$ cat config.mk
export PLATFORM = asap7
export DESIGN_NAME = cpu_ctrl_sequencer_flat
export DESIGN_NICKNAME = d
export VERILOG_FILES = /design/src/rtl/cpu_ctrl_sequencer_if.sv /design/src/rtl/cpu_ctrl_sequencer.sv /design/src/flat_wrapper.sv
export SDC_FILE = /design/constraint.sdc
export NUM_CORES = 1
export LEC_CHECK = 0
export BUFFER_PORTS_ARGS = -buffer_cell BUFx2_ASAP7_75t_R
export CAP_MARGIN = 20
export CELL_PAD_IN_SITES_DETAIL_PLACEMENT = 0
export CELL_PAD_IN_SITES_GLOBAL_PLACEMENT = 2
export CORE_MARGIN = 3
export CORE_UTILIZATION = 33
export CORNER = BC
export CTS_CLUSTER_DIAMETER = 10
export DETAILED_ROUTE_END_ITERATION = 16
export GPL_TIMING_DRIVEN = 0
export PLACE_DENSITY = 0.78
export REMOVE_ABC_BUFFERS = 1
export SLEW_MARGIN = 20
export SYNTH_ARGS = -nofsm -noshare
export SYNTH_HDL_FRONTEND = slang
export SYNTH_SLANG_ARGS = --single-unit
export TNS_END_PERCENT = 5
$ cat constraint.sdc
# times in ps, capacitances in fF
create_clock -name clk -period 212 [get_ports clk]
set_input_delay 0 -clock clk [delete_from_list [all_inputs] [get_ports clk]]
set_output_delay 0 -clock clk [all_outputs]
set_load 2 [all_outputs]
$ cat src/rtl/cpu_ctrl_sequencer_if.sv
// Handshake, CPU-control and bus signals between the instruction source, the sequencer and cpu_8bit_top.
// slave = sequencer side, master = instruction source / datapath side.
interface cpu_ctrl_sequencer_if;
  logic       instr_valid;
  logic       instr_ready;
  logic [7:0] instr;
  logic [7:0] imm;

  logic       rsp_valid;
  logic       rsp_ready;
  logic [7:0] rsp_data;
  logic [4:0] rsp_flags;

  logic       a_wrtn;
  logic       b_wrtn;
  logic       a_rdn;
  logic       b_rdn;
  logic [3:0] alu_opcode;
  logic       cin;
  logic       alu_sel;
  logic       alu_flag_sel;

  logic [7:0] bus_data;
  logic       bus_oe;
  logic [7:0] bus_sample;
  logic       zr;
  logic       ng;
  logic       pa;
  logic       co;
  logic       of;

  modport slave (
    input  instr_valid, instr, imm, rsp_ready, bus_sample, zr, ng, pa, co, of,
    output instr_ready, rsp_valid, rsp_data, rsp_flags,
    output a_wrtn, b_wrtn, a_rdn, b_rdn, alu_opcode, cin, alu_sel, alu_flag_sel,
    output bus_data, bus_oe
  );

  modport master (
    output instr_valid, instr, imm, rsp_ready, bus_sample, zr, ng, pa, co, of,
    input  instr_ready, rsp_valid, rsp_data, rsp_flags,
    input  a_wrtn, b_wrtn, a_rdn, b_rdn, alu_opcode, cin, alu_sel, alu_flag_sel,
    input  bus_data, bus_oe
  );
endinterface

$ cat src/rtl/cpu_ctrl_sequencer.sv
// Micro-sequencer that turns LDA/LDB/ALU/RD instructions into cpu_8bit_top strobes and returns results.
// Optional macro CTRL_FLAG_CAPTURE_EN: adds the FCAP state and reports ALU flags in the response.
module cpu_ctrl_sequencer #(
  parameter int unsigned WRITE_CYCLES = 1,
  parameter int unsigned READ_CYCLES  = 1,
  parameter int unsigned ALU_SETTLE   = 2
) (
  input logic                 clk,
  input logic                 rst,
  cpu_ctrl_sequencer_if.slave ctl
);
  typedef enum logic [3:0] {IDLE, LOAD, TURN, READ, SETUP, EXEC, FLAG, FCAP, RESP} state_t;

  state_t      state_reg;
  logic [15:0] cnt_reg;
  logic [7:0]  imm_reg;
  logic        a_wrtn_reg;
  logic        b_wrtn_reg;
  logic        a_rdn_reg;
  logic        b_rdn_reg;
  logic [3:0]  opcode_reg;
  logic        cin_reg;
  logic        alu_sel_reg;
  logic        flag_sel_reg;
  logic [7:0]  bus_data_reg;
  logic        bus_oe_reg;
  logic        rsp_valid_reg;
  logic [7:0]  rsp_data_reg;
`ifdef CTRL_FLAG_CAPTURE_EN
  logic [4:0]  rsp_flags_reg;
`endif

  always_ff @(posedge clk or posedge rst) begin
    if (rst) begin
      state_reg     <= IDLE;
      cnt_reg       <= '0;
      imm_reg       <= '0;
      a_wrtn_reg    <= 1'b1;
      b_wrtn_reg    <= 1'b1;
      a_rdn_reg     <= 1'b1;
      b_rdn_reg     <= 1'b1;
      opcode_reg    <= '0;
      cin_reg       <= 1'b0;
      alu_sel_reg   <= 1'b0;
      flag_sel_reg  <= 1'b0;
      bus_data_reg  <= '0;
      bus_oe_reg    <= 1'b0;
      rsp_valid_reg <= 1'b0;
      rsp_data_reg  <= '0;
`ifdef CTRL_FLAG_CAPTURE_EN
      rsp_flags_reg <= '0;
`endif
    end else begin
      case (state_reg)
        IDLE: begin
          if (ctl.instr_valid) begin
            imm_reg <= ctl.imm;
`ifdef CTRL_FLAG_CAPTURE_EN
            rsp_flags_reg <= '0;
`endif
            case (ctl.instr[7:6])
              2'b00, 2'b01: begin
                state_reg    <= LOAD;
                cnt_reg      <= 16'(WRITE_CYCLES - 1);
                bus_oe_reg   <= 1'b1;
                bus_data_reg <= ctl.imm;
                a_wrtn_reg   <= ctl.instr[6];
                b_wrtn_reg   <= ~ctl.instr[6];
              end
              2'b11: begin
                state_reg <= READ;
                cnt_reg   <= 16'(READ_CYCLES - 1);
                a_rdn_reg <= ctl.instr[0];
                b_rdn_reg <= ~ctl.instr[0];
              end
              default: begin
                state_reg  <= SETUP;
                cnt_reg    <= 16'(ALU_SETTLE - 1);
                opcode_reg <= ctl.instr[3:0];
                cin_reg    <= ctl.instr[4];
              end
            endcase
          end
        end
        LOAD: begin
          if (cnt_reg == '0) begin
            // TURN gives the bus one idle cycle before anyone else may drive or read it
            state_reg    <= TURN;
            bus_oe_reg   <= 1'b0;
            bus_data_reg <= '0;
            a_wrtn_reg   <= 1'b1;
            b_wrtn_reg   <= 1'b1;
          end else begin
            cnt_reg <= cnt_reg - 16'd1;
          end
        end
        TURN: begin
          state_reg     <= RESP;
          rsp_valid_reg <= 1'b1;
          rsp_data_reg  <= imm_reg;
        end
        READ: begin
          if (cnt_reg == '0) begin
            state_reg     <= RESP;
            rsp_data_reg  <= ctl.bus_sample;
            rsp_valid_reg <= 1'b1;
            a_rdn_reg     <= 1'b1;
            b_rdn_reg     <= 1'b1;
          end else begin
            cnt_reg <= cnt_reg - 16'd1;
          end
        end
        SETUP: begin
          if (cnt_reg == '0) begin
            state_reg   <= EXEC;
            alu_sel_reg <= 1'b1;
          end else begin
            cnt_reg <= cnt_reg - 16'd1;
          end
        end
        EXEC: begin
          state_reg    <= FLAG;
          rsp_data_reg <= ctl.bus_sample;
          alu_sel_reg  <= 1'b0;
          flag_sel_reg <= 1'b1;
        end
        FLAG: begin
          flag_sel_reg <= 1'b0;
          opcode_reg   <= '0;
          cin_reg      <= 1'b0;
`ifdef CTRL_FLAG_CAPTURE_EN
          state_reg    <= FCAP;
`else
          state_reg     <= RESP;
          rsp_valid_reg <= 1'b1;
`endif
        end
`ifdef CTRL_FLAG_CAPTURE_EN
        FCAP: begin
          // flag register was loaded by the FLAG-cycle pulse, so it is valid here
          state_reg     <= RESP;
          rsp_flags_reg <= {ctl.of, ctl.co, ctl.pa, ctl.ng, ctl.zr};
          rsp_valid_reg <= 1'b1;
        end
`endif
        RESP: begin
          if (ctl.rsp_ready) begin
            state_reg     <= IDLE;
            rsp_valid_reg <= 1'b0;
          end
        end
        default: state_reg <= IDLE;
      endcase
    end
  end

  assign ctl.instr_ready  = (state_reg == IDLE) && !rst;
  assign ctl.rsp_valid    = rsp_valid_reg;
  assign ctl.rsp_data     = rsp_data_reg;
`ifdef CTRL_FLAG_CAPTURE_EN
  assign ctl.rsp_flags    = rsp_flags_reg;
`else
  assign ctl.rsp_flags    = 5'b0;
`endif
  assign ctl.a_wrtn       = a_wrtn_reg;
  assign ctl.b_wrtn       = b_wrtn_reg;
  assign ctl.a_rdn        = a_rdn_reg;
  assign ctl.b_rdn        = b_rdn_reg;
  assign ctl.alu_opcode   = opcode_reg;
  assign ctl.cin          = cin_reg;
  assign ctl.alu_sel      = alu_sel_reg;
  assign ctl.alu_flag_sel = flag_sel_reg;
  assign ctl.bus_data     = bus_data_reg;
  assign ctl.bus_oe       = bus_oe_reg;
endmodule

$ cat src/flat_wrapper.sv
// flat-port wrapper written by rule: the top's interface ports become plain ports
module cpu_ctrl_sequencer_flat 
#(
  parameter int unsigned WRITE_CYCLES = 1,
  parameter int unsigned READ_CYCLES  = 1,
  parameter int unsigned ALU_SETTLE   = 2
)
  (clk, rst, ctl_instr_valid, ctl_instr, ctl_imm, ctl_rsp_ready, ctl_bus_sample, ctl_zr, ctl_ng, ctl_pa, ctl_co, ctl_of, ctl_instr_ready, ctl_rsp_valid, ctl_rsp_data, ctl_rsp_flags, ctl_a_wrtn, ctl_b_wrtn, ctl_a_rdn, ctl_b_rdn, ctl_alu_opcode, ctl_cin, ctl_alu_sel, ctl_alu_flag_sel, ctl_bus_data, ctl_bus_oe);
  cpu_ctrl_sequencer_if ctl_i ();
  input logic clk;
  input logic rst;
  input wire logic [$bits(ctl_i.instr_valid)-1:0] ctl_instr_valid;
  input wire logic [$bits(ctl_i.instr)-1:0] ctl_instr;
  input wire logic [$bits(ctl_i.imm)-1:0] ctl_imm;
  input wire logic [$bits(ctl_i.rsp_ready)-1:0] ctl_rsp_ready;
  input wire logic [$bits(ctl_i.bus_sample)-1:0] ctl_bus_sample;
  input wire logic [$bits(ctl_i.zr)-1:0] ctl_zr;
  input wire logic [$bits(ctl_i.ng)-1:0] ctl_ng;
  input wire logic [$bits(ctl_i.pa)-1:0] ctl_pa;
  input wire logic [$bits(ctl_i.co)-1:0] ctl_co;
  input wire logic [$bits(ctl_i.of)-1:0] ctl_of;
  output wire logic [$bits(ctl_i.instr_ready)-1:0] ctl_instr_ready;
  output wire logic [$bits(ctl_i.rsp_valid)-1:0] ctl_rsp_valid;
  output wire logic [$bits(ctl_i.rsp_data)-1:0] ctl_rsp_data;
  output wire logic [$bits(ctl_i.rsp_flags)-1:0] ctl_rsp_flags;
  output wire logic [$bits(ctl_i.a_wrtn)-1:0] ctl_a_wrtn;
  output wire logic [$bits(ctl_i.b_wrtn)-1:0] ctl_b_wrtn;
  output wire logic [$bits(ctl_i.a_rdn)-1:0] ctl_a_rdn;
  output wire logic [$bits(ctl_i.b_rdn)-1:0] ctl_b_rdn;
  output wire logic [$bits(ctl_i.alu_opcode)-1:0] ctl_alu_opcode;
  output wire logic [$bits(ctl_i.cin)-1:0] ctl_cin;
  output wire logic [$bits(ctl_i.alu_sel)-1:0] ctl_alu_sel;
  output wire logic [$bits(ctl_i.alu_flag_sel)-1:0] ctl_alu_flag_sel;
  output wire logic [$bits(ctl_i.bus_data)-1:0] ctl_bus_data;
  output wire logic [$bits(ctl_i.bus_oe)-1:0] ctl_bus_oe;
  assign ctl_i.instr_valid = ctl_instr_valid;
  assign ctl_i.instr = ctl_instr;
  assign ctl_i.imm = ctl_imm;
  assign ctl_i.rsp_ready = ctl_rsp_ready;
  assign ctl_i.bus_sample = ctl_bus_sample;
  assign ctl_i.zr = ctl_zr;
  assign ctl_i.ng = ctl_ng;
  assign ctl_i.pa = ctl_pa;
  assign ctl_i.co = ctl_co;
  assign ctl_i.of = ctl_of;
  assign ctl_instr_ready = ctl_i.instr_ready;
  assign ctl_rsp_valid = ctl_i.rsp_valid;
  assign ctl_rsp_data = ctl_i.rsp_data;
  assign ctl_rsp_flags = ctl_i.rsp_flags;
  assign ctl_a_wrtn = ctl_i.a_wrtn;
  assign ctl_b_wrtn = ctl_i.b_wrtn;
  assign ctl_a_rdn = ctl_i.a_rdn;
  assign ctl_b_rdn = ctl_i.b_rdn;
  assign ctl_alu_opcode = ctl_i.alu_opcode;
  assign ctl_cin = ctl_i.cin;
  assign ctl_alu_sel = ctl_i.alu_sel;
  assign ctl_alu_flag_sel = ctl_i.alu_flag_sel;
  assign ctl_bus_data = ctl_i.bus_data;
  assign ctl_bus_oe = ctl_i.bus_oe;
  cpu_ctrl_sequencer #(.WRITE_CYCLES(WRITE_CYCLES), .READ_CYCLES(READ_CYCLES), .ALU_SETTLE(ALU_SETTLE)) u_core (.clk(clk), .rst(rst), .ctl(ctl_i));
endmodule
==> impl_metrics.py, run 1 <==
metrics = {
    "sta": {
        "relSlewSlack_pct": 64.86,
        "fin_hold_ws_ps": 3.889,
        "post-route-period-util_pct": 107.2,
        "rsz0062_at_grt": "true",
        "timing.final.ws_setup_ps": -15.28,
        "finalSetupViolCount": 22,
        "fmax_ghz": 4.400,
        "worst_pin_slew_ps": 112.4,
        "fin_skew_ps": 2.756,
        "slew_viol_final": 0,
        "finalCriticalPeriod_ps": 227.3,
        "hold_viol": 0,
    },
    "clock_tree": {
        "clock_latency_ps": 46,
        "numCtsBuffers": 9,
        "cts_buffer_depth": 2,
        "clk_pin_slew_worst_paths_ps": 15,
        "cts.htree.levels": 3,
        "cts_tree": "done",
        "cts.sinks": 57,
        "root_buffer": "BUFx4",
    },
    "drt": {
        "wl_m2_um": 446,
        "routed_wl_um": 1121,
        "top_layer_used": "M5",
        "drc_errors": 0,
        "drt-initial-drc-count": 96,
        "dr_total_vias": 3643,
        "dr_wl_m4_um": 105,
        "ant_nets": 0,
        "routedWlPerCell_um": 1.814,
        "dr_wl_m3_um": 516,
        "drt_pass1_iterations": 4,
        "via_per_inst": 5.895,
    },
    "logic_synthesis": {
        "synth_ff_type": "DFFASRHQNx1",
        "synth.most_common_cell": "DFFASRHQNx1",
        "yosysTopAreaCell": "DFFASRHQNx1",
        "ys_seq_area_share_pct": 47.81,
        "yosys.area_share.simple_pct": 19.48,
        "avgSynthCellArea_um2": 0.1426,
        "synthTopCellsByCount": "DFFASRHQNx1 (57), INVx1 (48), AO21x1 (29)",
        "synthAdderAreaFrac_pct": 0,
        "synth_cell_types": 36,
        "synth_area_leaders": "DFFASRHQNx1 (48%), AO21x1 (5.6%), NAND2x1 (5.4%), OA21x2 (5.0%), INVx1 (4.6%)",
        "yosysWarnings": 1,
        "synth_compound_area_share_pct": 22.77,
        "synth_area_um2": 45.20,
        "synth_xor_area_share_pct": 0.7097,
        "synthCells": 317,
        "synth_seq_cells": 57,
        "synthArstFlopShare_pct": 100.0,
        "synth_comb_area_leader": "compound AO/OA/AOI/OAI gates",
        "synth.top_cell.area_share_pct": 47.81,
    },
    "final_layout": {
        "drive_gt1_share_pct": 43.63,
        "area_growth_pct": 41.10,
        "n_antenna_cell": 0,
        "largest_reg_flops": 16,
        "nets": 562,
    },
    "power_and_ir_drop": {
        "peakVddDrop_v": 0.01055,
        "p_leak_nw": 32.45,
        "power.density_nw_per_um2": 40590,
    },
    "floorplanning": {
        "core_area_um2": 132.3,
        "chipHeight_um": 17.70,
        "io_pins": 68,
        "rows": 42,
        "dieWidth_um": 17.70,
        "initial_core_util_pct": 34.17,
        "die_area_um2": 313.4,
    },
    "worst_setup_path": {
        "end_kind": "flop",
        "r2r_start": "u_core.cnt_reg[2]",
        "cpPeakStageDelay_ps": 49,
        "critPathLaunchType": "flop",
        "critPathMaxFanout": 16,
        "critical_path_required_ps": 245,
        "cpMaxStageDelayCell": "DFFASRHQNx1",
        "path_cells": "AND5x2 > AND4x2 > NAND3x2 > AO221x2 > BUFx6f > NAND2x1 > OA21x2",
        "startpoint": "u_core.cnt_reg[2]",
        "arrival_ps": 260,
        "critPathKind": "reg2reg",
    },
    "global_route": {
        "grt_pass1_wl_um": 1797,
        "grt_start_max_net_pins": 32,
        "grt_overflow": 0,
        "grtUsageTotal_pct": 4.404,
        "first_global_vias": 3400,
    },
    "placed_design": {
        "dp_worst_setup_slack_ps": -146.7,
        "place.gp.congestion": 0.5330,
        "hpwl_um": 743.3,
        "portBuffers": 56,
    },
    "job": {
        "maxCapViolCount": 0,
    },
    "outcome": {
        "status": "finished with violations",
        "violations": "negative setup slack",
    },
    "hold_path": {
        "hp-class": "in2reg",
        "worstHoldStart": "ctl_imm[1]",
    },
}
## layout make-up
cell class,instances,area [um^2]
fill,749,68.50
sequential,57,21.61
multi-input combinational,189,20.12
timing repair buffer,162,12.60
tie,62,2.712
tap,84,2.449
clock buffer,16,2.158
inverter,48,2.129
## report_power, final
group          switching (mW)  total [mW]  leakage (nW)  internal, mW
logic                   0.703        1.42          24.1         0.719
clock network           0.147       0.400          1.79         0.254
registers               0.135       0.766          6.54         0.632
## layer usage
| layer | global-route usage (%) | vias to the layer above |
|---|---|---|
| M7 | 0 | - |
| M6 | 0 | 0 |
| M5 | 1.838 | 0 |
| M4 | 2.517 | 50 |
| M3 | 8.042 | 158 |
| M2 | 9.266 | 2002 |
| M1 | - | 1433 |
## final timing paths
path | to | slack (ps) | depth (start not counted)
max in group asynchronous | u_core.ctl.b_wrtn | 138 | 7
setup / recovery | u_core.ctl.rsp_data[7] | -15 | 7
setup reg to reg | u_core.ctl.rsp_data[7] | -15 | 7
hold reg to reg | u_core.ctl.a_rdn | 39 | 1
min in group asynchronous | u_core.cnt_reg[5] | 13 | 6
hold / removal | u_core.ctl.bus_data[1] | 4 | 5
## critical path, delay by kind of cell (launching register included)
family	cells	cell delay [ps]
buf+inv	1	17
flops	1	49
compound gates	2	46
simple gates	4	94
## stage by stage
stage / setup TNS (ps) / instance area, um^2 / power (mW) / util (%) / instances
after floorplan: -2686 / 45.84 / 1.733 / - / 355
after global placement: -4737 / 52.37 / 1.977 / 39.59 / 495
after detailed placement: -4705 / 52.71 / 1.980 / 39.85 / 496
after CTS: -225.2 / 63.13 / 2.580 / 47.73 / 613
after global routing: -369.1 / 63.77 / 2.699 / 48.21 / 618
final: -202.2 / 63.77 / 2.589 / 48.21 / 618
## timing repair
| item | CTS | global route |
|---|---|---|
| resized for setup | 10 | 3 |
| pin swaps | 9 | 6 |
| setup buffers | 21 | 4 |
| cloned | 1 | 0 |
| endpoints found under the setup margin | 56 | 45 |
| endpoints found under the hold margin | 66 | 3 |
| hold buffers | 79 | 1 |
## layout by cell type (no fill, tap or decap), drive strengths merged
cell,instances
AO221,1
AND4,9
OR3,4
OAI22,2
XOR2,1
NOR2,13
NAND3,2
AOI221,1
OA211,6
AND3,20
AND2,8
OR2,2
DFFASRHQN,57
TIELO,5
AOI21,5
OR4,3
AO32,3
OAI21,10
AOI211,1
BUF,178
XNOR2,1
AO22,10
TIEHI,57
AO21,29
OA21,22
AND5,4
INV,48
AOI22,4
NAND2,28
## kinds of logic after synthesis
| group | count (synthesis) |
|---|---|
| AOI/OAI and AO/OA | 94 |
| xor gates and xnor gates | 2 |
| buffers and inverters | 70 |
| DFF | 57 |
| other | 2 |
| and+or+nand+nor | 92 |
No activity file was read; power rests on OpenSTA's default activity.
==> inputs of run 2 (changes only) <==
CTS_BUF_LIST = BUFx16f_ASAP7_75t_R   (was not set)
==> impl_metrics.py, run 2 (synthesized netlist as in run 1, its figures left out) <==
metrics = {
    "outcome": {
        "status": "finished with violations",
        "violations": "negative setup slack",
    },
    "floorplanning": {
        "initial_core_util_pct": 34.17,
        "io_pins": 68,
        "core_area_um2": 132.3,
        "rows": 42,
        "dieWidth_um": 17.70,
        "chipHeight_um": 17.70,
        "die_area_um2": 313.4,
    },
    "sta": {
        "fin_tns_setup_ps": -209.5,
        "fmax_ghz": 4.384,
        "slew_viol_final": 0,
        "finalSetupViolCount": 25,
        "timing.final.ws_setup_ps": -16.11,
        "hold_viol": 0,
        "finalCriticalPeriod_ps": 228.1,
        "worst_pin_slew_ps": 110.4,
        "rsz0062_at_grt": "true",
        "post-route-period-util_pct": 107.6,
        "fin_skew_ps": 2.302,
        "relSlewSlack_pct": 65.51,
        "fin_hold_ws_ps": 2.626,
    },
    "worst_setup_path": {
        "critPathKind": "reg2reg",
        "critical_path_required_ps": 234,
        "r2r_start": "u_core.cnt_reg[2]",
        "critPathLaunchType": "flop",
        "r2r_end": "u_core.ctl.rsp_data[7]",
        "critPathMaxFanout": 15,
        "r2r_setup_slack_ps": -16,
        "end_kind": "flop",
        "arrival_ps": 250,
        "rr_worst_depth": 7,
    },
    "global_route": {
        "grt_start_max_net_pins": 32,
        "first_global_vias": 3252,
        "grtUsageTotal_pct": 4.293,
        "grt_overflow": 0,
        "grt_pass1_wl_um": 1740,
    },
    "final_layout": {
        "final_common_cell": "BUFx2",
        "n_antenna_cell": 0,
        "area_growth_pct": 37.45,
        "utilization_pct": 46.97,
        "fill_cells": 734,
        "final_cell_mix": "BUFx2 (99), DFFASRHQNx1 (57), TIEHIx1 (57)",
        "nets": 523,
        "largest_reg_flops": 16,
        "multi_input_area_um2": 20.12,
        "register_area_um2": 21.61,
        "drive_gt1_share_pct": 39.19,
        "fin_area_um2": 62.13,
    },
    "hold_path": {
        "hp-class": "in2reg",
        "worstHoldStart": "ctl_imm[1]",
        "min_to": "u_core.ctl.bus_data[1]",
        "hold_depth": 4,
    },
    "drt": {
        "routed_wl_um": 1087,
        "dr_total_vias": 3479,
        "drt-initial-drc-count": 77,
        "routedWlPerCell_um": 1.877,
        "ant_nets": 0,
        "drc_errors": 0,
        "via_per_inst": 6.009,
        "drt_pass1_iterations": 4,
    },
    "placed_design": {
        "place.gp.congestion": 0.5330,
        "placed_area_um2": 52.71,
        "dp_worst_setup_slack_ps": -146.7,
        "hpwl_um": 743.3,
        "portBuffers": 56,
    },
    "clock_tree": {
        "clk_pin_slew_worst_paths_ps": 8,
        "cts_buffer_depth": 2,
        "cts.sinks": 57,
        "cts.htree.levels": 3,
        "root_buffer": "BUFx16f",
        "numCtsBuffers": 9,
        "cts_tree": "done",
        "clock_latency_ps": 37,
    },
    "power_and_ir_drop": {
        "p_leak_nw": 32.11,
        "peakVddDrop_v": 0.01104,
        "power.density_nw_per_um2": 43940,
    },
    "job": {
        "maxCapViolCount": 0,
    },
}
-- run 2: routing by layer --
| layer | GRT usage, % | vias to the layer above | wire (um) |
|---|---|---|---|
| M3 | 7.687 | 174 | 495 |
| M4 | 2.517 | 55 | 115 |
| M1 | - | 1355 | - |
| M7 | 0 | - | 0 |
| M2 | 9.082 | 1895 | 417 |
| M5 | 1.876 | 0 | 58 |
| M6 | 0 | 0 | 0 |
-- run 2: worst max path at each step --
stage | from | to | slack (ps) | cells past startpoint
after floorplan | u_core.state_reg[0] | u_core.ctl.bus_data[0] | -87 | 4
after global placement | u_core.state_reg[0] | u_core.ctl.bus_data[0] | -147 | 4
after detailed placement | u_core.state_reg[0] | u_core.ctl.bus_data[2] | -147 | 4
after CTS | u_core.cnt_reg[3] | u_core.ctl.rsp_data[7] | -16 | 7
after global routing | u_core.cnt_reg[2] | u_core.ctl.rsp_data[4] | -20 | 7
final | u_core.cnt_reg[2] | u_core.ctl.rsp_data[7] | -16 | 7
-- run 2: area by class of cell --
class                           instances  area share, %
Sequential cell                        57          34.78
Multi-Input combinational cell        189          32.39
Timing Repair Buffer                  123          15.79
Clock buffer                            9          4.647
Tie cell                               62          4.365
Tap cell                               84          3.943
Inverter                               48          3.450
Clock inverter                          7         0.6337
-- run 2: critical path, stage by stage, from the launching register on --
cell and delay (ps):
DFFASRHQNx1 48, AND5x2 35, AND4x2 33, NAND3x2 14
AO221x2 30, BUFx6f 16, NAND2x1 11, OA21x2 16
-- run 2: what timing repair did --
action / 4_1_cts / 5_1_grt
setup buffers: 19 / 4
hold buffers: 43 / 0
pin swaps: 9 / 9
gates cloned: 1 / 0
setup endpoints to repair: 56 / 46
endpoints found under the hold margin: 58 / 0
resized for setup: 10 / 6
-- run 2: power breakdown --
group	leakage (nW)	total (mW)	switching (mW)	internal, mW
Sequential	6.54	0.767	0.131	0.636
Combinational	22.4	1.37	0.694	0.679
Clock	3.15	0.590	0.197	0.393
-- run 2: stage by stage --
stage                     std cells  power [mW]
after floorplan                 355       1.733
after global placement          495       1.977
after detailed placement        496       1.980
after CTS                       575       2.724
after global routing            579       2.839
final                           579       2.730
==> inputs of run 3 (changes only) <==
PLACE_DENSITY = not set   (was 0.78)
PLACE_DENSITY_LB_ADDON = 0.1   (was not set)
==> impl_metrics.py, run 3 (synthesized netlist as in run 1, its figures left out) <==
metrics = {
    "worst_setup_path": {
        "r2r_start": "u_core.cnt_reg[0]",
        "arrival_ps": 240,
        "critPathLaunchType": "flop",
        "critPathKind": "reg2reg",
        "critPathMaxFanout": 10,
        "startpoint": "u_core.cnt_reg[0]",
        "r2r_setup_slack_ps": -6,
        "end_kind": "flop",
        "critical_path_required_ps": 234,
    },
    "floorplanning": {
        "io_pins": 68,
        "dieWidth_um": 17.70,
        "chipHeight_um": 17.70,
        "core_area_um2": 132.3,
        "initial_core_util_pct": 34.17,
        "rows": 42,
        "die_area_um2": 313.4,
    },
    "clock_tree": {
        "cts_tree": "done",
        "cts.htree.levels": 3,
        "clk_pin_slew_worst_paths_ps": 8,
        "numCtsBuffers": 9,
        "clock_latency_ps": 37,
        "cts_buffer_depth": 2,
        "cts.sinks": 57,
        "root_buffer": "BUFx16f",
    },
    "final_layout": {
        "fill_cells": 736,
        "area_growth_pct": 39.23,
        "utilization_pct": 47.58,
        "register_area_um2": 21.61,
        "n_antenna_cell": 0,
        "final_common_cell": "BUFx2",
        "final_cell_mix": "BUFx2 (99), DFFASRHQNx1 (57), TIEHIx1 (57)",
        "drive_gt1_share_pct": 39.80,
        "largest_reg_flops": 16,
        "multi_input_area_um2": 20.12,
        "nets": 533,
    },
    "outcome": {
        "violations": "negative setup slack",
        "status": "finished with violations",
    },
    "global_route": {
        "grtUsageTotal_pct": 4.523,
        "grt_overflow": 0,
        "grt_start_max_net_pins": 32,
        "first_global_vias": 3343,
        "grt_pass1_wl_um": 1807,
    },
    "sta": {
        "rsz0062_at_grt": "true",
        "fin_skew_ps": 2.659,
        "finalCriticalPeriod_ps": 218.2,
        "post-route-period-util_pct": 102.9,
        "fin_tns_setup_ps": -59.98,
        "fmax_ghz": 4.582,
        "relSlewSlack_pct": 69.21,
        "worst_pin_slew_ps": 98.51,
        "slew_viol_final": 0,
        "finalSetupViolCount": 16,
        "timing.final.ws_setup_ps": -6.222,
        "hold_viol": 0,
    },
    "power_and_ir_drop": {
        "p_sw_mw": 1.046,
        "clkPwrFrac_pct": 21.1,
        "peakVddDrop_v": 0.009418,
        "p_comb_share_pct": 51.7,
        "switching_share_pct": 37.28,
        "p_int_mw": 1.759,
        "p_leak_nw": 32.93,
        "seqPwrFrac_pct": 27.2,
        "power.density_nw_per_um2": 44570,
    },
    "hold_path": {
        "hp-class": "in2reg",
        "worstHoldStart": "ctl_imm[4]",
    },
    "drt": {
        "wl_m2_um": 471,
        "drt_pass1_iterations": 4,
        "routedWlPerCell_um": 1.958,
        "drt-initial-drc-count": 76,
        "dr_total_vias": 3513,
        "dr_wl_m3_um": 500,
        "via_per_inst": 5.964,
        "routed_wl_um": 1153,
        "ant_nets": 0,
        "dr_wl_m4_um": 129,
        "drc_errors": 0,
    },
    "placed_design": {
        "dp_worst_setup_slack_ps": -144.7,
        "place.gp.congestion": 0.5061,
        "hpwl_um": 772.8,
        "portBuffers": 56,
    },
    "job": {
        "maxCapViolCount": 0,
    },
}
==> run 3: changes by cell type in the layout (fill, tap and decap cells not counted), moves of 2 or more <==
cell    before  now
INVx2        9    6
AO21x1      28   26
INVx1       46   48
BUFx3       18   27
AO21x2       1    3
==> run 3: path summary, 6_finish.rpt <==
check                                          to  cells after the start
setup / recovery           u_core.ctl.rsp_data[3]                      7
hold reg to reg                  u_core.ctl.a_rdn                      1
min in group asynchronous  u_core.ctl.rsp_data[2]                      4
hold / removal             u_core.ctl.bus_data[4]                      4
setup reg to reg           u_core.ctl.rsp_data[3]                      7
max in group asynchronous       u_core.ctl.b_wrtn                      5
==> run 3: final cells by class <==
type,instances,area share (%)
Tap cell,84,3.892
Tie cell,62,4.310
Sequential cell,57,34.34
Multi-Input combinational cell,190,31.97
Clock buffer,9,4.588
Inverter,48,3.406
Timing Repair Buffer,132,16.89
Clock inverter,7,0.6024
==> run 3: stage by stage <==
step	total power, mW	std cells	cell area [um^2]	hold WS (ps)
global placement	1.981	495	52.37	11.36
global route	2.921	589	62.93	1.443
detailed placement	1.985	496	52.71	11.53
CTS	2.801	585	62.43	0.6203
floorplan	1.733	355	45.84	-4.539
finish	2.805	589	62.93	3.413
==> run 3: power groups by stage <==
stage,Combinational (mW),Clock [mW],Sequential [mW]
3_5_place_dp,1.19,0,0.800
4_1_cts,1.44,0.600,0.766
6_report,1.45,0.591,0.763
5_1_grt,1.53,0.616,0.774
2_1_floorplan,0.951,0,0.782
3_3_place_gp,1.18,0,0.802
==> run 3: critical path: stages (launching register included) <==
cell	delay, ps
DFFASRHQNx1	44
AND5x2	32
AND4x2	33
NAND3x2	15
AO221x2	32
BUFx6f	16
NAND2x1	9
OA21x2	16
==> run 3: metal layers <==
metal	track usage [%]	share of wire (%)	up-vias
M1	-	-	1377
M2	9.880	41	1925
M3	7.790	43	166
M4	2.530	11	45
M5	2.153	4.5	0
M6	0	0	0
M7	0	0	-
==> run 3: timing repair <==
action	CTS	global route
hold buffers	43	0
hold endpoints to repair	60	0
gates cloned	2	0
setup buffers	28	4
setup endpoints to repair	56	37
resized for setup	12	5
pin swaps	9	5
